[config.mk]
export PLATFORM = asap7
export DESIGN_NAME = fir_sample_ctrl
export DESIGN_NICKNAME = d
export VERILOG_FILES = /design/src/rtl/fir_sample_ctrl.sv
export SDC_FILE = /design/constraint.sdc
export NUM_CORES = 1
export LEC_CHECK = 0
export BUFFER_PORTS_ARGS = -buffer_cell BUFx2_ASAP7_75t_R
export CAP_MARGIN = 5
export CORE_MARGIN = 1.2
export CORE_UTILIZATION = 45
export CORNER = WC
export CTS_CLUSTER_SIZE = 28
export DETAILED_ROUTE_END_ITERATION = 7
export PLACE_DENSITY = 0.67
export SLEW_MARGIN = 15
export SYNTH_ARGS = -nofsm -noshare
export SYNTH_HDL_FRONTEND = slang
export SYNTH_SLANG_ARGS = --single-unit
[constraint.sdc]
# times in ps, capacitances in fF
create_clock -name clk -period 720 [get_ports clk]
set_input_delay 72 -clock clk [delete_from_list [all_inputs] [get_ports clk]]
set_output_delay 72 -clock clk [all_outputs]
set_load 2 [all_outputs]
[src/rtl/fir_sample_ctrl.sv]
// Scan-session sequencer for the barcode FIR filter: flushes the filter, paces its sample strobe,
// and buffers each filter result in a small first-word-fall-through FIFO for the MCU side.
module fir_sample_ctrl #(
    parameter int CLK_DIV      = 1000,
    parameter int FLUSH_CYCLES = 2,
    parameter int OUT_WIDTH    = 32,
    parameter int FIFO_DEPTH   = 4
) (
    input  logic                 clk,
    input  logic                 reset,
    input  logic                 start,
    input  logic                 stop,
    input  logic                 fir_done,
    input  logic [OUT_WIDTH-1:0] fir_data,
    output logic                 sample,
    output logic                 fir_reset_n,
    output logic                 busy,
    output logic                 out_valid,
    input  logic                 out_ready,
    output logic [OUT_WIDTH-1:0] out_data,
    output logic                 overflow,
    output logic [15:0]          word_count
);

    localparam int AW = $clog2(FIFO_DEPTH);
    localparam int CW = $clog2(CLK_DIV);
    localparam int FW = (FLUSH_CYCLES > 1) ? $clog2(FLUSH_CYCLES) : 1;

    localparam logic [CW-1:0] DIV_LAST   = CW'(CLK_DIV - 1);
    localparam logic [FW-1:0] FLUSH_LAST = FW'(FLUSH_CYCLES - 1);

    localparam logic [1:0] IDLE  = 2'd0;
    localparam logic [1:0] FLUSH = 2'd1;
    localparam logic [1:0] RUN   = 2'd2;
    localparam logic [1:0] DRAIN = 2'd3;

    logic [1:0]           state;
    logic [1:0]           state_next;
    logic [FW-1:0]        flush_cnt;
    logic [CW-1:0]        div_cnt;
    logic [OUT_WIDTH-1:0] mem [FIFO_DEPTH];
    logic [AW:0]          wr_ptr;
    logic [AW:0]          rd_ptr;
    logic                 empty;
    logic                 full;
    logic                 pop;
    logic                 push_req;
    logic                 push;
    logic                 session_start;

    // The extra pointer bit distinguishes a full FIFO from an empty one when the indices match.
    assign empty    = (wr_ptr == rd_ptr);
    assign full     = (wr_ptr[AW] != rd_ptr[AW]) && (wr_ptr[AW-1:0] == rd_ptr[AW-1:0]);
    assign pop      = !empty && out_ready;
    assign push_req = fir_done && ((state == RUN) || (state == DRAIN));
    assign push     = push_req && (!full || pop);

    assign session_start = (state == IDLE) && (state_next == FLUSH);

    always_comb begin
        state_next = state;
        case (state)
            IDLE: begin
                if (start && !stop) state_next = FLUSH;
            end
            FLUSH: begin
                if (stop)                          state_next = DRAIN;
                else if (flush_cnt == FLUSH_LAST)  state_next = RUN;
            end
            RUN: begin
                if (stop) state_next = DRAIN;
            end
            DRAIN: begin
                if (empty) state_next = IDLE;
            end
            default: state_next = IDLE;
        endcase
    end

    always_ff @(posedge clk) begin
        if (!reset) begin
            state       <= IDLE;
            flush_cnt   <= '0;
            div_cnt     <= '0;
            fir_reset_n <= 1'b0;
        end else begin
            state       <= state_next;
            fir_reset_n <= (state_next != FLUSH);

            if ((state == FLUSH) && (state_next == FLUSH)) flush_cnt <= flush_cnt + FW'(1);
            else                                           flush_cnt <= '0;

            // Held at zero outside RUN so every RUN entry begins a fresh sample period.
            if (state == RUN) div_cnt <= (div_cnt == DIV_LAST) ? '0 : div_cnt + CW'(1);
            else              div_cnt <= '0;
        end
    end

    assign sample = (state == RUN) && (div_cnt == DIV_LAST);
    assign busy   = (state != IDLE);

    always_ff @(posedge clk) begin
        if (!reset) begin
            wr_ptr <= '0;
            rd_ptr <= '0;
        end else begin
            if (push) wr_ptr <= wr_ptr + (AW+1)'(1);
            if (pop)  rd_ptr <= rd_ptr + (AW+1)'(1);
        end
    end

    always_ff @(posedge clk) begin
        if (push) mem[wr_ptr[AW-1:0]] <= fir_data;
    end

    assign out_valid = !empty;
    assign out_data  = empty ? '0 : mem[rd_ptr[AW-1:0]];

    always_ff @(posedge clk) begin
        if (!reset) begin
            overflow   <= 1'b0;
            word_count <= '0;
        end else if (session_start) begin
            overflow   <= 1'b0;
            word_count <= '0;
        end else begin
            if (push && (word_count != 16'hFFFF)) word_count <= word_count + 16'd1;
            if (push_req && !push)                overflow   <= 1'b1;
        end
    end

endmodule

# Yosys cells after proc, flatten, opt, wreduce, memory -nomap -nowiden
# Memory sizes are Yosys's and may differ from the RTL's. A register that Yosys moved wholly into a read port is not among the register bits.
# Index checks and enable logic that the tools add are counted.
# classes
add_sub_neg,5
n_eq_ne,10
mux,11
bitwise_logic,2
n_reduce_logical,21
# ops
cell,count
32-bit 2-to-1 mux,1
"16-bit by 1-bit adder with 16-bit output, second input constant",1
"16-bit != test, second input constant",1
2-bit 2-to-1 mux,7
"10-bit by 1-bit adder with 10-bit output, second input constant",1
"10-bit equality test, second input constant",1
1-bit logical AND,10
2-bit one-hot mux with 4 select lines,1
"3-bit by 1-bit adder with 3-bit output, second input constant",2
"2-bit by 1-bit equality test with 1-bit output, second input constant",2
"2-bit equality test, second input constant",2
1-bit logical NOT,4
3-bit equality test,1
3-bit OR reduction,1
2-bit equality test,1
2-bit logical NOT,1
1-bit logical OR,2
1-bit 2-to-1 mux,2
"2-bit by 1-bit != test with 1-bit output, second input constant",1
1-bit NOT,2
2-bit AND reduction,1
2-bit nonzero test,1
2-bit OR reduction,1
"1-bit adder, second input constant",1
1-bit != test,1
# word_totals
reg_bits,37
mem_bits_rw,128
input_bits,38
output_inout_bits,53
word_cells,58
memories,1
# memory_table
memory,words,width,read_ports,rd_ports_with_merged_regs,wr,line,rtl
mem,4,32,1,1,1,41,logic [OUT_WIDTH-1:0] mem [FIFO_DEPTH];

# Longest topological paths before layout
# Gate-level depths: netlist of run 1.
# depth
ltp_word,7
mapped_depth,8
mapped_depth_nobuf,5

# Worst setup path after synthesis of run 1
# No wires, ideal clock.
# synth_timing
kind,register to register
from,reg word_count[9]
to,reg word_count[14]
setup_time_ps,7.9
arrival_ps,420.6
t_required_ps,712.1
slack_ps,291.5
stages_incl_launch_ff,7
synth_period_minus_slack_ps,428.5
cell_sequence,DFFHQNx1 -> OR5x1 -> OR3x1 -> OR2x2 -> OR5x1 -> OA211x2 -> BUFx6f
# synth_between
elab_chain_len,2
word_cells_on_any_way,3
cone_classes,1 x add/sub; 1 x eq/ne; 1 x reduce/logical
# synth_lines
item,line,rtl
from (decl),22,output logic [15:0] word_count
from (signal assigned),127,if (push && (word_count != 16'hFFFF)) word_count <= word_count + 16'd1;
"parallel branches: the longest is 2 deep, another holds 16-bit by 1-bit adder with 16-bit output",-,
# Parallel ways; which one is timed is not known.
# A chain may end at the register's enable or synchronous reset.

# Worst setup path after layout of run 1
# layout_timing
from,reg wr_ptr[1]
to,out out_data[31]
# layout_between
elab_chain_len,2
# layout_lines
item,line,rtl
from (decl),42,logic [AW:0] wr_ptr;
from (signal assigned),107,if (push) wr_ptr <= wr_ptr + (AW+1)'(1);
3-bit equality test,52,assign empty = (wr_ptr == rd_ptr);
32-bit 2-to-1 mux,117,assign out_data = empty ? '0 : mem[rd_ptr[AW-1:0]];
to (decl),20,"output logic [OUT_WIDTH-1:0] out_data,"
# Every way passes these cells.

==> results.json, run 1 <==
{
  "grt_pass1_vias": 6775,
  "cts-resized-gates": 0,
  "avgViaCountPerCell": 6.68,
  "maxCapViolCount": 0,
  "coreArea_um2": 241,
  "critical_path_class": "flip-flop to output port",
  "nFillCells": 1355,
  "worstSkewPairLatency_ps": 124,
  "synth_cell_type_count": 31,
  "intPower_uw": 466,
  "fin_ws_ps": 50.0,
  "vias": 7411,
  "clock-sinks": 167,
  "drt-pass1-iter-count": 4,
  "synth_area_leaders": "DFFHQNx1 44%, AO21x1 11%, NOR2x1 7.8%",
  "synth_seq_cells": 167,
  "syn-num-nets": 927,
  "post-place-cells": 1044,
  "fin_cells": 1109,
  "p_clk_share_pct": 33.2,
  "cts_setup_buffers": 0,
  "cp-start-kind": "flip-flop",
  "numCtsBuffers": 17,
  "drt-m2-wl_um": 847,
  "yosys_warnings": 1,
  "drive_gt1_share_pct": 34.0,
  "fmax_ghz": 1.49,
  "preCtsSetupSlack_ps": 170,
  "status": "complete, no violations",
  "dr_wl_m3_um": 907,
  "yosysTopAreaCell": "DFFHQNx1",
  "drc_errors": 0,
  "rsz0062_at_grt": "no",
  "ios": 91,
  "clk_pin_slew_worst_paths_ps": 27,
  "crit_fanout": 21,
  "die_h_um": 18.1,
  "fin_nets": 1020,
  "cts_tree": "built",
  "grt_max_degree": 65,
  "hpwl_mm": 1.27,
  "synth_top_area_share_pct": 43.6,
  "seq_area_frac_synth_pct": 43.6,
  "wirelength_mm": 1.95,
  "hold_path_class": "input pin to flip-flop",
  "cp_data_arrival_time_ps": 598,
  "relSlewSlack_pct": 22.8,
  "post_drt_wl_per_cell_um": 1.76,
  "syn-cell-area_um2": 112,
  "die_x_um": 18.1,
  "period_share_pct": 93.0,
  "power_leakage_nw": 1670,
  "grtUsageTotal_pct": 7.30,
  "finalSetupTns_ps": 0,
  "slew_violations": 0,
  "cts-root-buf": "BUFx4",
  "grt_pass1_wl_mm": 3.16,
  "crit_path_end_kind": "output port",
  "peakVddDrop_uv": 1870,
  "skew_ps": 9.06,
  "netlist_instances": 889,
  "syn_to_final_growth_pct": 12.9,
  "holdWs_ps": 6.97,
  "initial_core_util_pct": 46.3,
  "drt_iter0_markers": 227,
  "htreeDepth": 4,
  "diodes": 0,
  "swShare_pct": 24.1,
  "pwr_density_cell_mw_per_mm2": 4890,
  "final-hold-violation-count": 0,
  "final_antenna_net_count": 0,
  "power_frac_seq_pct": 47.3,
  "numPortBuffers": 90,
  "fp-row-count": 57,
  "synth_area_per_cell_um2": 0.126,
  "gp_congestion": 0.523,
  "die_area_um2": 329,
  "finalSetupViolCount": 0,
  "p_comb_share_pct": 19.5,
  "p_switching_uw": 149,
  "finalCriticalPeriod_ps": 670,
  "cp.required_ps": 648,
  "cts_buffer_depth": 2,
  "tightest_slew_ps": 247,
  "grt_overflow": 0,
  "m4_length_um": 131,
  "cts_hold_buf": 32
}
-- cells in the mapped netlist --
library cell    n
INVx1          97
AOI21x1         2
BUFx2          47
AOI211x1        1
OA21x2         42
OR3x2           1
NOR3x1          1
AND2x2         40
AND4x2          1
OA211x2        66
XNOR2x2         5
NAND2x1        86
BUFx4f          6
NOR2x1        100
OR4x1           5
AND3x1         27
AND4x1         11
OR4x2           3
DFFHQNx1      167
OR3x1           7
AND5x1          5
OR2x2           4
BUFx3           5
AO21x1        141
AO32x1          1
NAND2x2         1
XOR2x2          5
OAI21x1         4
OR5x1           3
INVx2           1
BUFx6f          4
-- worst max-delay path, stage by stage (launching register included) --
cell	delay, ps
DFFHQNx1	107
XOR2x2	67
OR3x1	117
BUFx3	98
OA21x2	49
BUFx2	32
-- power groups by stage --
stage	combinational (mW)	clock, mW	sequential [mW]
after floorplan	0.104	0	0.297
after global placement	0.117	0	0.299
after detailed placement	0.118	0	0.299
after CTS	0.121	0.207	0.292
after global routing	0.127	0.214	0.293
final	0.120	0.205	0.292
-- path summary, 6_finish.rpt --
kind	to	cells after the start	slack [ps]	startpoint
worst max-delay path	out_data[31]	5	50	wr_ptr[1]
worst min register to register	word_count[15]	1	85	word_count[15]
worst max register to register	mem[3][8]	5	153	state[1]
worst min-delay path	state[0]	3	7	stop
-- layout make-up --
| class | instances | area, um2 | share of cell area (%) |
|---|---|---|---|
| repair buffers | 136 | 10.1 | 8.01 |
| flip-flops and latches | 167 | 48.7 | 38.7 |
| clock buffers | 23 | 4.97 | 3.95 |
| well taps | 114 | 3.32 | 2.64 |
| clock inverters | 9 | 1.08 | 0.857 |
| multi-input cells | 562 | 53.5 | 42.4 |
| inverters | 98 | 4.30 | 3.42 |
-- metal layers --
| layer | vias up | part of all wire (%) | global-route usage, % |
|---|---|---|---|
| M1 | 3130 | - | - |
| M2 | 3932 | 43 | 17.4 |
| M3 | 273 | 46 | 14.0 |
| M4 | 76 | 6.7 | 2.09 |
| M5 | 0 | 3.3 | 2.23 |
| M6 | 0 | 0 | 0 |
| M7 | - | 0 | 0 |
-- flip-flops by register name, summed over array words and instances (netlist names), named ones only --
register	cells
wr_ptr	3
div_cnt	10
mem	128
fir_reset_n	1
rd_ptr	3
state	2
overflow	1
flush_cnt	1
word_count	16
-- cells by family after synthesis --
kind of cell	share of synthesized area, %
xor+xnor	1.44
simple gates	23.8
flops	43.6
compound gates	22.7
buf+inv	8.47
-- through the flow --
step           util, %  power, mW  cell area (um2)
2_1_floorplan        -      0.402              112
3_3_place_gp      48.7      0.416              117
3_5_place_dp      48.7      0.417              117
4_1_cts           52.2      0.619              126
5_1_grt           52.3      0.635              126
6_report          52.3      0.616              126
-- layout by cell type, fill, tap and decap left out, types with 5 or more instances in the layout --
cell type,n
NAND2x1,86
OA211x2,66
BUFx2,130
OR3x1,7
XNOR2x2,5
INVx1,97
NOR2x1,100
AND4x1,11
XOR2x2,5
OR4x1,5
AND3x1,27
OA21x2,42
AND5x1,5
AO21x1,141
AND2x2,40
DFFHQNx1,166
BUFx10,19
No activity file was read; power rests on OpenSTA's default activity.
==> run 2, diff against run 1 <==
==> constraint.sdc (replaced) <==
# times in ps, capacitances in fF
create_clock -name clk -period 720 [get_ports clk]
set_input_delay 36 -clock clk [delete_from_list [all_inputs] [get_ports clk]]
set_output_delay 36 -clock clk [all_outputs]
set_load 2 [all_outputs]
==> run 2 against run 1 <==
Net effect: register-to-register slack got worse by 12 ps; first-iteration DRC count decreased by 15%; die area unchanged; non-clock buffer count increased by 76; clock power decreased by 6%; via count increased by 5.9%; design area increased by 3.8%; clock skew increased by 0.21 ps; flip-flop and latch count unchanged.
==> results.json, run 2 (synthesis gave the netlist of run 1 again) <==
{
  "post_drt_wl_per_cell_um": 1.73,
  "grt_max_degree": 57,
  "die_area_um2": 329,
  "status": "complete, no violations",
  "clk_pin_slew_worst_paths_ps": 24,
  "cp_data_arrival_time_ps": 577,
  "cp.required_ps": 684,
  "peakVddDrop_uv": 1710,
  "finalSetupTns_ps": 0,
  "hold_path_class": "input pin to flip-flop",
  "initial_core_util_pct": 46.3,
  "largest_reg_flops": 128,
  "gp_congestion": 0.511,
  "drc_errors": 0,
  "preCtsSetupSlack_ps": 161,
  "avgViaCountPerCell": 6.63,
  "cts_tree": "built",
  "hpwl_mm": 1.27,
  "finalCriticalPeriod_ps": 613,
  "htreeDepth": 4,
  "coreArea_um2": 241,
  "worstSkewPairLatency_ps": 126,
  "grt_pass1_wl_mm": 3.34,
  "relSlewSlack_pct": 23.6,
  "fin_nets": 1096,
  "final_antenna_net_count": 0,
  "crit_path_end_kind": "output port",
  "maxCapViolCount": 0,
  "slew_violations": 0,
  "final-hold-violation-count": 0,
  "holdWs_ps": 3.21,
  "vias": 7851,
  "wirelength_mm": 2.05,
  "drt_iter0_markers": 194,
  "cts_setup_buffers": 0,
  "die_x_um": 18.1,
  "final_common_cell": "BUFx2",
  "fin_ws_ps": 107,
  "finalSetupViolCount": 0,
  "rsz0062_at_grt": "no",
  "power_leakage_nw": 1730,
  "critical_path_class": "flip-flop to output port",
  "grtUsageTotal_pct": 7.70,
  "drt-pass1-iter-count": 3,
  "crit_fanout": 56,
  "grt_pass1_vias": 7283,
  "pwr_density_cell_mw_per_mm2": 4670,
  "cts_buffer_depth": 2,
  "grt_overflow": 0,
  "period_share_pct": 85.2,
  "skew_ps": 9.27,
  "placed_area_um2": 117,
  "drive_gt1_share_pct": 38.6,
  "numPortBuffers": 90,
  "diodes": 0,
  "fp-row-count": 57,
  "cp-start-kind": "flip-flop",
  "numCtsBuffers": 17,
  "syn_to_final_growth_pct": 17.2,
  "fmax_ghz": 1.63,
  "final_cell_mix": "212 x BUFx2, 166 x DFFHQNx1, 141 x AO21x1",
  "cts-root-buf": "BUFx4",
  "die_h_um": 18.1,
  "ios": 91,
  "clock-sinks": 167,
  "fin_area_um2": 131,
  "tightest_slew_ps": 244
}
run 2: cell count changes in the layout (fill, tap and decap cells not counted), sizes merged:
cell / change
CKINVDC: -1
BUF: +80
INV: -4
run 2: repair_timing:
action                                  4_1_cts  5_1_grt
gates resized for setup                       0        0
endpoints found under the setup margin        0        0
hold endpoints to repair                    142        3
hold buffers                                107        2
run 2: worst paths after layout:
path                            cells after the start      startpoint              to  slack [ps]
worst max-delay path                                4       flip-flop    out_data[16]         107
worst min-delay path                                4    fir_data[23]      mem[0][23]           3
worst max register to register                      8       wr_ptr[1]      mem[2][23]         140
worst min register to register                      1  word_count[15]  word_count[15]          85
run 2: final cells by class:
| cell class | instances | area, um2 |
|---|---|---|
| clock buffer | 27 | 5.03 |
| clock inverter | 4 | 0.321 |
| fill | 1297 | 110 |
| inverter | 98 | 4.30 |
| multi-input combinational | 562 | 53.5 |
| sequential | 167 | 48.7 |
| tap | 114 | 3.32 |
| timing repair buffer | 212 | 15.6 |
run 2: report_power, final:
group / internal, mW / switching, mW
Sequential: 0.269 / 0.0226
Clock: 0.114 / 0.0779
Combinational: 0.0833 / 0.0430
run 2: worst max-delay path: stages (launching register included):
cell and delay, ps:
DFFHQNx3 163, BUFx5 100, OA211x2 83, OA21x2 40
BUFx2 34
run 2: per-layer routing:
| metal | up-vias | global-route usage, % | routed length [um] |
|---|---|---|---|
| M7 | - | 0 | 0 |
| M6 | 0 | 0 | 0 |
| M5 | 0 | 1.91 | 53 |
| M4 | 68 | 2.38 | 142 |
| M3 | 314 | 14.9 | 975 |
| M2 | 4188 | 18.4 | 878 |
| M1 | 3281 | - | - |
run 2: through the flow:
stage / power, mW / util (%) / std cells
finish: 0.611 / 54.3 / 1184
detailed placement: 0.418 / 48.7 / 1044
global route: 0.629 / 54.3 / 1184
floorplan: 0.402 / - / 889
global placement: 0.417 / 48.7 / 1044
CTS: 0.614 / 54.2 / 1182
==> run 3, diff against run 2 <==
--- a/config.mk
+++ b/config.mk
@@ -10,6 +10,7 @@
 export CORE_MARGIN = 1.2
 export CORE_UTILIZATION = 45
 export CORNER = WC
+export CTS_BUF_LIST = BUFx16f_ASAP7_75t_R
 export CTS_CLUSTER_SIZE = 28
 export DETAILED_ROUTE_END_ITERATION = 7
 export PLACE_DENSITY = 0.67
==> run 3 against run 2 <==
Net effect: wire length down 4.7%; combinational power down 6%; clock skew down 1.3 ps; first-iteration DRC count up 0.52%; critical path depth unchanged; clock power up 17%; sequential power about the same; critical path type unchanged.
==> results.json, run 3 (synthesis gave the netlist of run 1 again) <==
{
  "syn_to_final_growth_pct": 13.2,
  "drt_iter0_markers": 195,
  "relSlewSlack_pct": 23.2,
  "cts-resized-gates": 0,
  "pwr_density_cell_mw_per_mm2": 5050,
  "cts_hold_buf": 32,
  "worstSkewPairLatency_ps": 85,
  "drc_errors": 0,
  "largest_reg_flops": 128,
  "status": "complete, no violations",
  "crit_path_end_kind": "output port",
  "numCtsBuffers": 17,
  "finalSetupViolCount": 0,
  "multiInputGateArea_um2": 53.5,
  "fp-row-count": 57,
  "peakVddDrop_uv": 2240,
  "cts-root-buf": "BUFx16f",
  "critical_path_class": "flip-flop to output port",
  "final_cell_mix": "166 x DFFHQNx1, 141 x AO21x1, 131 x BUFx2",
  "avgViaCountPerCell": 6.70,
  "grtUsageTotal_pct": 7.32,
  "crit_buf_inv": 2,
  "clk_pin_slew_worst_paths_ps": 17,
  "hold_path_class": "input pin to flip-flop",
  "min_from": "reset",
  "finalSetupTns_ps": 0,
  "grt_max_degree": 57,
  "fin_nets": 1019,
  "rsz0062_at_grt": "no",
  "final_common_cell": "DFFHQNx1",
  "nFillCells": 1280,
  "critPathTopFamily": "flip-flops",
  "power_leakage_nw": 1680,
  "maxCapViolCount": 0,
  "cts_buffer_depth": 2,
  "initial_core_util_pct": 46.3,
  "drive_gt1_share_pct": 33.4,
  "clock-sinks": 167,
  "drt-pass1-iter-count": 3,
  "die_x_um": 18.1,
  "wirelength_mm": 1.95,
  "finalCriticalPeriod_ps": 571,
  "numPortBuffers": 90,
  "cts_tree": "built",
  "preCtsSetupSlack_ps": 161,
  "cts_setup_buffers": 0,
  "fmax_ghz": 1.75,
  "htreeDepth": 4,
  "skew_ps": 8.01,
  "max_stage_delay_ps": 160,
  "ios": 91,
  "slowest_stage": "DFFHQNx3",
  "die_area_um2": 329,
  "post_drt_wl_per_cell_um": 1.76,
  "cp_data_arrival_time_ps": 535,
  "diodes": 0,
  "grt_pass1_wl_mm": 3.17,
  "grt_pass1_vias": 6796,
  "fin_ws_ps": 149,
  "vias": 7415,
  "coreArea_um2": 241,
  "r2r-start": "state[1]",
  "seqCellArea_um2": 48.7,
  "cp.required_ps": 684,
  "gp_congestion": 0.511,
  "hpwl_mm": 1.27,
  "crit_fanout": 56,
  "period_share_pct": 79.4,
  "grt_overflow": 0,
  "final-hold-violation-count": 0,
  "slew_violations": 0,
  "die_h_um": 18.1,
  "tightest_slew_ps": 246,
  "cp-start-kind": "flip-flop",
  "path_cells": "BUFx5 -> OA211x2 -> OA21x2 -> BUFx2",
  "final_antenna_net_count": 0
}
-- run 3: cell type report --
type	instances	share of cell area (%)
Multi-Input combinational cell	562	42.3
Sequential cell	167	38.6
Timing Repair Buffer	135	7.93
Clock buffer	18	4.57
Inverter	98	3.40
Tap cell	114	2.63
Clock inverter	13	0.623
-- run 3: final timing paths --
kind / end / slack [ps] / cells after the start
worst max-delay path: out_data[16] / 149 / 4
worst min-delay path: wr_ptr[1] / 10 / 2
worst max register to register: mem[3][6] / 161 / 5
worst min register to register: word_count[15] / 85 / 1
-- run 3: worst register-to-register path, delay by kind of cell, from the launching register on --
kind                   cells  stage delay, ps
buffers and inverters      2             175
AOI/OAI and AO/OA          1              62
DFF                        1             103
and+or+nand+nor            2             209
-- run 3: metal layers --
metal	up-vias	wire length, um	track usage, %
M4	72	135	2.48
M2	3947	853	17.7
M3	269	899	13.7
M6	0	0	0
M7	-	0	0
M1	3127	-	-
M5	0	64	2.04
-- run 3: per-stage QoR --
stage               total power, mW  hold WS, ps  area, um2  cells  util [%]
global route                  0.657         5.84        126   1107      52.4
detailed placement            0.418         81.8        117   1044      48.7
CTS                           0.642         3.49        126   1107      52.4
finish                        0.638         9.64        126   1107      52.4
global placement              0.417         81.6        117   1044      48.7
floorplan                     0.402         48.7        112    889         -
-- run 3: where the power goes --
part / total [mW] / switching [mW] / internal [mW]
registers: 0.293 / 0.0226 / 0.270
logic: 0.120 / 0.0411 / 0.0782
clock network: 0.224 / 0.0866 / 0.137
total: 0.638 / 0.150 / 0.486
